## src/rtl/instruction_sequencer.sv

```systemverilog
// Multi-cycle instruction sequencer: walks FETCH/DECODE/EXECUTE/MEM/WB per opcode
// and decodes the datapath strobes from the current state.
module instruction_sequencer (
    input  logic       clk,
    input  logic       rst,
    input  logic [6:0] opcode,
    input  logic       branch_taken,
    input  logic       mem_ready,
    output logic       pc_write_en,
    output logic [1:0] pc_src,
    output logic       ir_write_en,
    output logic       mem_read,
    output logic       mem_write,
    output logic       mem_addr_sel,
    output logic       reg_write_en,
    output logic [1:0] wb_sel,
    output logic [2:0] state,
    output logic       illegal
);

    localparam logic [6:0] OPC_LOAD   = 7'b0000011;
    localparam logic [6:0] OPC_STORE  = 7'b0100011;
    localparam logic [6:0] OPC_OP     = 7'b0110011;
    localparam logic [6:0] OPC_OPIMM  = 7'b0010011;
    localparam logic [6:0] OPC_LUI    = 7'b0110111;
    localparam logic [6:0] OPC_AUIPC  = 7'b0010111;
    localparam logic [6:0] OPC_JAL    = 7'b1101111;
    localparam logic [6:0] OPC_JALR   = 7'b1100111;
    localparam logic [6:0] OPC_BRANCH = 7'b1100011;

    localparam logic [1:0] PC_PLUS4 = 2'b00;
    localparam logic [1:0] PC_IMM   = 2'b01;
    localparam logic [1:0] PC_ALU   = 2'b10;

    localparam logic [1:0] WB_ALU = 2'b00;
    localparam logic [1:0] WB_MEM = 2'b01;
    localparam logic [1:0] WB_PC4 = 2'b10;

    typedef enum logic [2:0] {
        S_FETCH   = 3'd0,
        S_DECODE  = 3'd1,
        S_EXECUTE = 3'd2,
        S_MEM_RD  = 3'd3,
        S_MEM_WR  = 3'd4,
        S_WB      = 3'd5,
        S_HALT    = 3'd7
    } state_t;

    state_t r_state;
    state_t w_next;
    logic   r_illegal;
    logic   w_legal;

    always_comb begin
        case (opcode)
            OPC_LOAD, OPC_STORE, OPC_OP, OPC_OPIMM, OPC_LUI,
            OPC_AUIPC, OPC_JAL, OPC_JALR, OPC_BRANCH: w_legal = 1'b1;
            default:                                  w_legal = 1'b0;
        endcase
    end

    // State register; illegal stays set until reset since HALT only exits via rst.
    always_ff @(posedge clk) begin
        if (rst) begin
            r_state   <= S_FETCH;
            r_illegal <= 1'b0;
        end else begin
            r_state   <= w_next;
            r_illegal <= r_illegal | (w_next == S_HALT);
        end
    end

    // Next state and state-decoded strobes; everything held quiet during reset.
    always_comb begin
        w_next       = r_state;
        pc_write_en  = 1'b0;
        pc_src       = PC_PLUS4;
        ir_write_en  = 1'b0;
        mem_read     = 1'b0;
        mem_write    = 1'b0;
        mem_addr_sel = 1'b0;
        reg_write_en = 1'b0;
        wb_sel       = WB_ALU;
        if (!rst) begin
            case (r_state)
                S_FETCH: begin
                    mem_read = 1'b1;
                    if (mem_ready) begin
                        ir_write_en = 1'b1;
                        w_next      = S_DECODE;
                    end
                end
                S_DECODE: w_next = w_legal ? S_EXECUTE : S_HALT;
                S_EXECUTE: begin
                    case (opcode)
                        OPC_LOAD:  w_next = S_MEM_RD;
                        OPC_STORE: w_next = S_MEM_WR;
                        OPC_BRANCH: begin
                            w_next      = S_FETCH;
                            pc_write_en = 1'b1;
                            pc_src      = branch_taken ? PC_IMM : PC_PLUS4;
                        end
                        default:   w_next = S_WB;
                    endcase
                end
                S_MEM_RD: begin
                    mem_read     = 1'b1;
                    mem_addr_sel = 1'b1;
                    if (mem_ready) w_next = S_WB;
                end
                S_MEM_WR: begin
                    mem_write    = 1'b1;
                    mem_addr_sel = 1'b1;
                    if (mem_ready) begin
                        pc_write_en = 1'b1;
                        w_next      = S_FETCH;
                    end
                end
                S_WB: begin
                    reg_write_en = 1'b1;
                    pc_write_en  = 1'b1;
                    w_next       = S_FETCH;
                    case (opcode)
                        OPC_LOAD: wb_sel = WB_MEM;
                        OPC_JAL: begin
                            wb_sel = WB_PC4;
                            pc_src = PC_IMM;
                        end
                        OPC_JALR: begin
                            wb_sel = WB_PC4;
                            pc_src = PC_ALU;
                        end
                        default: wb_sel = WB_ALU;
                    endcase
                end
                S_HALT:  w_next = S_HALT;
                default: w_next = S_FETCH;
            endcase
        end
    end

    assign state   = rst ? 3'd0 : r_state;
    assign illegal = r_illegal & ~rst;

endmodule

```

## config.mk

```make
export PLATFORM = ihp-sg13g2
export DESIGN_NAME = instruction_sequencer
export DESIGN_NICKNAME = d
export VERILOG_FILES = /design/src/rtl/instruction_sequencer.sv
export SDC_FILE = /design/constraint.sdc
export NUM_CORES = 1
export LEC_CHECK = 0
export ABC_AREA = 1
export BUFFER_PORTS_ARGS = -buffer_cell sg13g2_buf_4
export CAP_MARGIN = 20
export CORE_AREA = 24 24 87 90
export CTS_CLUSTER_SIZE = 4
export DETAILED_ROUTE_END_ITERATION = 6
export DIE_AREA = 0 0 111 114
export PLACE_DENSITY = 0.51
export SYNTH_ARGS = -nofsm -noshare
export SYNTH_HDL_FRONTEND = slang
export SYNTH_SLANG_ARGS = --single-unit
```

## constraint.sdc

```tcl
create_clock -name clk -period 0.9 [get_ports clk]
set_input_delay 0.09 -clock clk [delete_from_list [all_inputs] [get_ports clk]]
set_output_delay 0.09 -clock clk [all_outputs]
set_load 0.005 [all_outputs]
```

==> results of run 1 <==
[cells in the mapped netlist]
master / n / area (µm²)
nor2_1: 15 / 109
nor2_2: 1 / 10.9
inv_1: 15 / 81.6
o21ai_1: 4 / 36.3
dfrbpq_1: 4 / 196
nor3_1: 4 / 36.3
nor3_2: 2 / 32.7
and3_1: 1 / 12.7
nor2b_2: 1 / 12.7
nand2_2: 1 / 10.9
a21oi_1: 4 / 36.3
and2_1: 3 / 27.2
nand3_1: 6 / 54.4
nand2b_1: 3 / 27.2
nor2b_1: 3 / 27.2
tiehi: 1 / 7.26
nand2_1: 17 / 123
[layout make-up]
type | count | area, µm²
clock buffers | 3 | 27.2
fillers | 267 | 2140
inverters | 15 | 92.5
multi-input cells | 65 | 631
flip-flops and latches | 4 | 201
tie cells | 4 | 29.0
repair buffers | 59 | 680
[repair_timing]
item,4_1_cts,5_1_grt
pin swaps,12,11
setup buffers,15,8
gates resized for setup,19,22
hold buffers,0,0
endpoints found under the setup margin,13,13
[sequential cells by signal, indices dropped and copies added (netlist names)]
register / count
r_state: 3
r_illegal: 1
[layout by cell type (no fill, tap or decap), types with 4 or more instances in the layout]
cell | Yosys | final
o21ai_1 | 4 | 4
buf_4 | 0 | 21
nor2_2 | 1 | 9
nand2_2 | 1 | 8
inv_1 | 15 | 9
nor3_2 | 2 | 4
nor2_1 | 15 | 7
buf_2 | 0 | 13
tiehi | 1 | 4
buf_8 | 0 | 5
buf_1 | 0 | 23
nand3_1 | 6 | 6
nand2_1 | 17 | 10
inv_2 | 0 | 6
[logic make-up (layout without fill, tap and decap cells)]
kind of cell	after synthesis	in the layout	share of synthesized area
AOI/OAI and AO/OA	8	8	0.0862
buffers and inverters	15	77	0.0970
DFF	4	4	0.233
other	1	4	0.00862
and+or+nand+nor	57	57	0.575
[path summary, 6_finish.rpt]
check | from | end | cells after the start
max | r_state[0] | pc_write_en | 8
min | rst | r_state[0] | 3
max reg2reg | r_state[0] | r_illegal | 10
min reg2reg | r_illegal | r_illegal | 2
[critical path: stages (launching register included)]
cell      delay [ns]
dfrbpq_2        0.19
buf_1           0.07
nor3_2          0.12
inv_2           0.06
nor2_2          0.08
buf_2           0.10
inv_2           0.03
a21oi_2         0.07
buf_8           0.09
[metal layers]
metal / vias to the layer above / global-route usage / share of wire
Metal1: 391 / - / -
Metal2: 275 / 0.0810 / 0.65
Metal3: 0 / 0.0398 / 0.35
Metal4: 0 / 0 / 0
Metal5: - / 0 / 0
[power groups by stage]
stage / Sequential, W / Combinational, W / Clock, W
2_1_floorplan: 0.000342 / 0.000237 / 0
3_3_place_gp: 0.000339 / 0.000519 / 0
3_5_place_dp: 0.000341 / 0.000519 / 0
4_1_cts: 0.000351 / 0.000616 / 0.000111
5_1_grt: 0.000361 / 0.000799 / 0.000117
6_report: 0.000357 / 0.000724 / 0.000108
[metrics by stage]
stage | utilization | setup slack (ns) | power (W)
after floorplan | - | 0.0466 | 0.000579
after global placement | 0.355 | -0.123 | 0.000858
after detailed placement | 0.355 | -0.145 | 0.000859
final | 0.437 | -0.136 | 0.00119
after global routing | 0.437 | -0.188 | 0.00128
after CTS | 0.400 | -0.103 | 0.00108
==> run_results.csv, run 1 <==
group,metric,value,unit
status,status,"finished with violations",
status,violations,"setup timing",
global_routing,first_global_vias,677,
clock_network,cts_tree,"done",
floorplanning,die_x,111,µm
routing,vias,666,
cells_and_area,layout.nets,163,
sta,final_hold_viol_count,0,
floorplanning,fp.dieH,114,µm
pwr,p_int,0.000780,W
logic_synthesis,syn-mean-instance-area,9.90,µm²
global_routing,antenna_found_initial,0,
pwr,leakage,142,nW
placement,gp_congestion,0.489,
global_routing,grt_pass1_wl,3.99,mm
pwr,p_sw_frac,0.344,
sta,finalMaxSlewViolations,0,
setup_path,r2r_slack,-0.10,ns
pwr,peakVddDrop,7.75,mV
cells_and_area,antenna_cells,0,
routing,metal3_length,949,µm
clock_network,clk_pin_slew,0.03,ns
routing,vias_per_cell,4.44,
pwr,seqPwrFrac,0.300,
cells_and_area,post_layout_nonfiller_instances,150,
sta,worst_slew_pin_slew,0.156,ns
floorplanning,core,3800,µm²
floorplanning,nWellTaps,0,
logic_synthesis,syn-cell-area,842,µm²
clock_network,cts_buffers,3,
setup_path,path_max_fanout,3,
placement,io_buffers,24,
min_path,hold_class,"in -> reg",
clock_network,insertion_delay,0.14,ns
routing,drtIter0Drc,38,
flow_run,drv_cap,0,
setup_path,worstSetupPathType,"reg -> out",
logic_synthesis,ys_types,17,
sta,worst_slack,-0.136,ns
sta,min_period,1.04,ns
routing,totalWireLength,2.71,mm
placement,dpl.hpwl,2.13,mm
routing,wl_metal2,1.76,mm
clock_network,ctsLongestPathBuffers,2,
clock_network,clockRootBuffer,"buf_2",
floorplanning,start_util,0.221,
clock_network,clock_sinks,4,
pwr,powerDensity,716,nW/µm²
placement,numPlacedInstances,131,
routing,drc,0,
sta,relSlewSlack,0.938,
logic_synthesis,yosys_warnings,1,
global_routing,grtUsageTotal,0.0288,
placement,placed_cell_area,1350,µm²
global_routing,grt_max_degree,8,
sta,tns,-0.993,ns
cells_and_area,fin_area,1660,µm²
logic_synthesis,ys_seq_area_frac,0.233,
pwr,power.switching,0.000410,W
sta,finalCritPeriodShare,1.15,
sta,drv_fanout,0,
pwr,p_comb_frac,0.609,
clock_network,h-tree-depth,1,
sta,fmax,965,MHz
setup_path,cp-start-kind,"register",
sta,final-setup-viol-count,13,
global_routing,grt_overflow_total,0,
floorplanning,fp.dieArea,12700,µm²
routing,drt_pass1_iterations,4,
logic_synthesis,synth_seq_cells,4,
sta,holdWs,0.277,ns
setup_path,required,0.81,ns
floorplanning,num_rows,16,
floorplanning,pin_count,25,
sta,rsz0062_at_grt,"true",
setup_path,end_kind,"primary output",
routing,drtAntennaViolNets,0,
cells_and_area,areaGrowthSynthToFinish,97.4,%
setup_path,arrival,0.95,ns
pwr,p_clk_frac,0.091,
sta,skew,0.00287,ns
logic_synthesis,synth_cells,85,
routing,wl_per_cell,18.0,µm
routing,metal4_length,0,µm
cells_and_area,drive_gt1_frac,0.473,
No activity file was read; power rests on OpenSTA's default activity.
==> run 2: changes to the inputs <==
TNS_END_PERCENT = 10   (was not set)
==> run 2 against run 1 <==
The run still ends with setup timing unresolved. Via count shrank 2.1%. Worst hold slack gained 0.0011 ns. Highest routed layer is now Metal4. Largest power group unchanged. Combinational power shrank 12%.
==> run_results.csv, run 2 (synthesized netlist as in run 1, its figures left out) <==
group,metric,value,unit
clock_network,clock_sinks,4,
pwr,powerDensity,717,nW/µm²
routing,wl_per_cell,18.0,µm
min_path,holdPathStages,3,
placement,placed_cell_area,1350,µm²
setup_path,path_cells,"inv_2, nor2_2, and2_1, nor2b_2, inv_2, o21ai_1, buf_4",
setup_path,end_kind,"primary output",
setup_path,cp_common_cell,"inv_2",
floorplanning,die_x,111,µm
clock_network,insertion_delay,0.14,ns
clock_network,ctsLongestPathBuffers,2,
clock_network,cts_buffers,3,
global_routing,grt_overflow_total,0,
sta,worst_slew_pin_slew,0.183,ns
sta,finalMaxSlewViolations,0,
floorplanning,start_util,0.221,
floorplanning,core,3800,µm²
placement,numPlacedInstances,131,
global_routing,gr-usage-metal3,0.0398,
placement,gp_congestion,0.489,
floorplanning,fp.dieArea,12700,µm²
routing,metal4_length,3,µm
setup_path,critPathSlowestCell,"dfrbpq_2",
sta,rsz0062_at_grt,"true",
clock_network,cts_hold_buf,0,
setup_path,ff2ff_path_depth,8,
cells_and_area,layout.nets,157,
clock_network,cts_tree,"done",
sta,finalCritPeriodShare,1.11,
sta,min_period,0.996,ns
setup_path,r2r-end,"r_illegal",
cells_and_area,antenna_cells,0,
setup_path,path_max_fanout,3,
global_routing,grtUsageTotal,0.0286,
sta,worst_slack,-0.0962,ns
global_routing,first_global_vias,678,
clock_network,h-tree-depth,1,
cells_and_area,drive_gt1_frac,0.417,
status,status,"finished with violations",
global_routing,antenna_found_initial,0,
pwr,peakVddDrop,6.94,mV
setup_path,required,0.81,ns
cells_and_area,areaGrowthSynthToFinish,83.4,%
cells_and_area,largest_reg_flops,3,
sta,fmax,1000,MHz
global_routing,grt.busiest_layer,"Metal2",
min_path,min_to,"r_state[0]",
clock_network,clk_pin_slew,0.03,ns
routing,drtIter0Drc,30,
floorplanning,num_rows,16,
cells_and_area,final_cell_mix,"buf_4, buf_1, nand2_1",
global_routing,grt_use_metal2,0.0802,
clock_network,clockRootBuffer,"buf_2",
sta,skew,0.00247,ns
setup_path,r2r_slack,-0.04,ns
cells_and_area,fin_area,1540,µm²
global_routing,gr-usage-metal4,0,
placement,dpl.hpwl,2.13,mm
cells_and_area,max_flop_register,"r_state",
setup_path,cp_num_buf_inv,3,
global_routing,grt_pass1_wl,3.93,mm
routing,drtAntennaViolNets,0,
routing,wl_metal2,1.65,mm
sta,final-setup-viol-count,10,
cells_and_area,post_layout_nonfiller_instances,144,
setup_path,cp-start-kind,"register",
pwr,leakage,147,nW
routing,vias,652,
global_routing,grt_max_degree,8,
placement,io_buffers,24,
floorplanning,nWellTaps,0,
min_path,hold_start,"rst",
setup_path,arrival,0.91,ns
cells_and_area,reg_top3,"r_state x3, r_illegal x1",
sta,relSlewSlack,0.927,
status,violations,"setup timing",
routing,vias_per_cell,4.53,
setup_path,timing.rr.start,"r_state[1]",
routing,drc,0,
sta,drv_fanout,0,
routing,totalWireLength,2.60,mm
sta,final_hold_viol_count,0,
flow_run,drv_cap,0,
setup_path,worstSetupPathType,"reg -> out",
setup_path,crit_family,"simple AND/OR/NAND/NOR gates",
floorplanning,fp.dieH,114,µm
routing,metal3_length,946,µm
cells_and_area,utilization,0.406,
routing,drt_pass1_iterations,4,
setup_path,slowest_delay,0.20,ns
min_path,hold_class,"in -> reg",
floorplanning,pin_count,25,
run 2: metal layers:
layer   vias to the layer above  part of all wire
Metal5                        -                 0
Metal4                        0            0.0012
Metal3                        2              0.36
Metal2                      272              0.63
Metal1                      378                 -
run 2: worst reg2reg max path, stage delays in order, from the launching register on:
cell and delay, ns:
dfrbpq_2 0.21, buf_1 0.08, nor3_2 0.13, nand3_1 0.11, nor2_1 0.09, nor2_2 0.06
nor2_2 0.06, nand2_1 0.05, nand2_1 0.04
run 2: worst max-delay path by stage:
stage	from	end	slack [ns]	depth (start not counted)
finish	r_state[0]	pc_src[0]	-0.1	7
global route	r_state[2]	pc_src[0]	-0.16	7
CTS	r_state[1]	pc_src[0]	-0.12	7
detailed placement	r_state[1]	pc_src[0]	-0.14	7
global placement	r_state[1]	pc_src[0]	-0.12	7
floorplan	r_state[1]	r_illegal	0.05	8
run 2: final cells by class:
type,instances,area (µm²)
clock buffers,3,27.2
fillers,264,2260
inverters,15,96.2
multi-input cells,65,622
flip-flops and latches,4,201
tie cells,4,29.0
repair buffers,53,568
run 2: timing repair:
item                       CTS  global route
pin swaps                    7             8
gates resized for setup     12            16
setup buffers                9             3
setup endpoints to repair   13            14
run 2: power by group:
group / switching (W) / internal, W / total, W
clock: 0.0000425 / 0.0000649 / 0.000108
combinational: 0.000313 / 0.000324 / 0.000637
sequential: 0.0000390 / 0.000323 / 0.000362
run 2: per-stage QoR:
step           setup TNS, ns  hold slack [ns]  worst slack (ns)  power, W
2_1_floorplan              0            0.146            0.0466  0.000579
3_3_place_gp          -0.364            0.290            -0.123  0.000858
3_5_place_dp          -0.472            0.301            -0.145  0.000859
4_1_cts               -0.747            0.267            -0.118   0.00104
5_1_grt                -1.36            0.315            -0.158   0.00119
6_report              -0.468            0.278           -0.0962   0.00111
==> run 3: changes to the inputs <==
CAP_MARGIN = not set   (was 20)
CTS_BUF_LIST = sg13g2_buf_16   (was not set)
==> run 3 against run 2 <==
The run still ends with setup timing unresolved. Cell count unchanged. Non-clock buffer count is the same. Register-to-register slack hardly changed. Worst hold slack better by 0.0076 ns. Sequential share of layout area decreased by 0.54 points. Clock skew decreased by 0.0024 ns. Utilization increased by 1.8 points.
==> run_results.csv, run 3 (synthesized netlist as in run 1, its figures left out) <==
group,metric,value,unit
cells_and_area,max_flop_register,"r_state",
clock_network,h-tree-depth,1,
sta,final-setup-viol-count,10,
floorplanning,nWellTaps,0,
clock_network,clockRootBuffer,"buf_16",
cells_and_area,areaGrowthSynthToFinish,91.4,%
cells_and_area,drive_gt1_frac,0.347,
min_path,hold_class,"in -> reg",
cells_and_area,final_common_cell,"buf_1",
setup_path,arrival,0.90,ns
setup_path,worstSetupPathType,"reg -> out",
placement,gp_congestion,0.489,
floorplanning,core,3800,µm²
cells_and_area,nFillCells,270,
clock_network,cts_hold_buf,0,
floorplanning,num_rows,16,
floorplanning,pin_count,25,
routing,totalWireLength,2.61,mm
sta,tns,-0.390,ns
setup_path,cp_common_cell,"inv_2",
sta,worst_slew_pin_slew,0.163,ns
setup_path,path_max_fanout,3,
global_routing,grt_max_degree,8,
setup_path,end_kind,"primary output",
sta,skew,0.0000865,ns
clock_network,cts_tree,"done",
routing,drt_pass1_iterations,4,
pwr,totalPowerFinal,0.00153,W
setup_path,crit_family,"simple AND/OR/NAND/NOR gates",
floorplanning,fp.dieArea,12700,µm²
setup_path,path_cells,"inv_2, nor2_2, and2_1, nor2b_2, inv_2, o21ai_1, buf_4",
placement,dpl.hpwl,2.13,mm
sta,rsz0062_at_grt,"true",
placement,io_buffers,24,
routing,drtIter0Drc,50,
cells_and_area,final_cell_mix,"buf_1, buf_4, nand2_1",
pwr,leakage,143,nW
cells_and_area,layout.nets,157,
routing,top_layer,"Metal4",
flow_run,drv_cap,0,
routing,drc,0,
sta,min_period,0.992,ns
floorplanning,fp.dieH,114,µm
routing,wl_per_cell,18.1,µm
global_routing,grt_pass1_wl,3.97,mm
clock_network,cts_buffers,3,
global_routing,grt_overflow_total,0,
cells_and_area,antenna_cells,0,
setup_path,slowest_delay,0.19,ns
cells_and_area,reg_top3,"r_state x3, r_illegal x1",
sta,fmax,1010,MHz
sta,worst_slack,-0.0917,ns
setup_path,required,0.81,ns
setup_path,cp_num_buf_inv,3,
setup_path,critPathSlowestCell,"dfrbpq_2",
status,violations,"setup timing",
sta,drv_fanout,0,
global_routing,first_global_vias,681,
routing,vias,640,
clock_network,clock_sinks,4,
routing,wl_metal2,1.67,mm
routing,vias_per_cell,4.44,
pwr,powerDensity,950,nW/µm²
pwr,peakVddDrop,13.1,mV
clock_network,clk_pin_slew,0.02,ns
global_routing,grtUsageTotal,0.0290,
sta,finalCritPeriodShare,1.10,
cells_and_area,largest_reg_flops,3,
routing,metal3_length,933,µm
floorplanning,start_util,0.221,
routing,drtAntennaViolNets,0,
sta,finalMaxSlewViolations,0,
setup_path,cp-start-kind,"register",
sta,final_hold_viol_count,0,
sta,relSlewSlack,0.935,
global_routing,antenna_found_initial,0,
clock_network,insertion_delay,0.11,ns
clock_network,ctsLongestPathBuffers,2,
sta,holdWs,0.286,ns
status,status,"finished with violations",
routing,metal4_length,7,µm
floorplanning,die_x,111,µm
## run 3: cell count changes in the layout (fill, tap and decap cells not counted), moves of 3 or more
cell and delta:
buf_2 -5, nand2_2 -3, nand2_1 +3, buf_16 +3
## run 3: area by class of cell
type                            count  area (µm²)  share of cell area
Multi-Input combinational cell     65         590               0.366
Tie cell                            4        29.0              0.0180
Sequential cell                     4         201               0.125
Timing Repair Buffer               53         564               0.350
Clock buffer                        3         136              0.0845
Inverter                           15        90.7              0.0563
## run 3: metrics by stage
step | area [µm²] | instances | util | worst slack, ns
floorplan | 864 | 88 | - | 0.0466
global placement | 1350 | 131 | 0.355 | -0.123
detailed placement | 1350 | 131 | 0.355 | -0.145
CTS | 1590 | 142 | 0.419 | -0.0905
global route | 1610 | 144 | 0.424 | -0.140
finish | 1610 | 144 | 0.424 | -0.0917
## run 3: tightest hold or removal path, cell delays in order
cell and delay, ns:
buf_4 0.07, buf_1 0.14, nor2_1 0.06
## run 3: power by group
part | switching, W | internal [W]
clock | 0.0000894 | 0.000483
combinational | 0.000293 | 0.000308
sequential | 0.0000346 | 0.000324
total | 0.000417 | 0.00111
## run 3: path summary, 6_finish.rpt
path	from	endpoint	slack, ns	cells after the start
max reg2reg	r_state[1]	r_illegal	-0.05	10
max	r_state[0]	pc_src[0]	-0.09	7
min	rst	r_state[0]	0.29	3
min reg2reg	r_illegal	r_illegal	0.30	2
## run 3: per-layer routing
metal	vias up	track usage
Metal1	378	-
Metal2	260	0.0787
Metal3	2	0.0423
Metal4	0	0
Metal5	-	0
## run 3: timing repair
| item | CTS | global route |
|---|---|---|
| endpoints found under the setup margin | 13 | 14 |
| resized for setup | 15 | 2 |
| pin swaps | 9 | 3 |
| setup buffers | 8 | 2 |
| cloned | 0 | 0 |
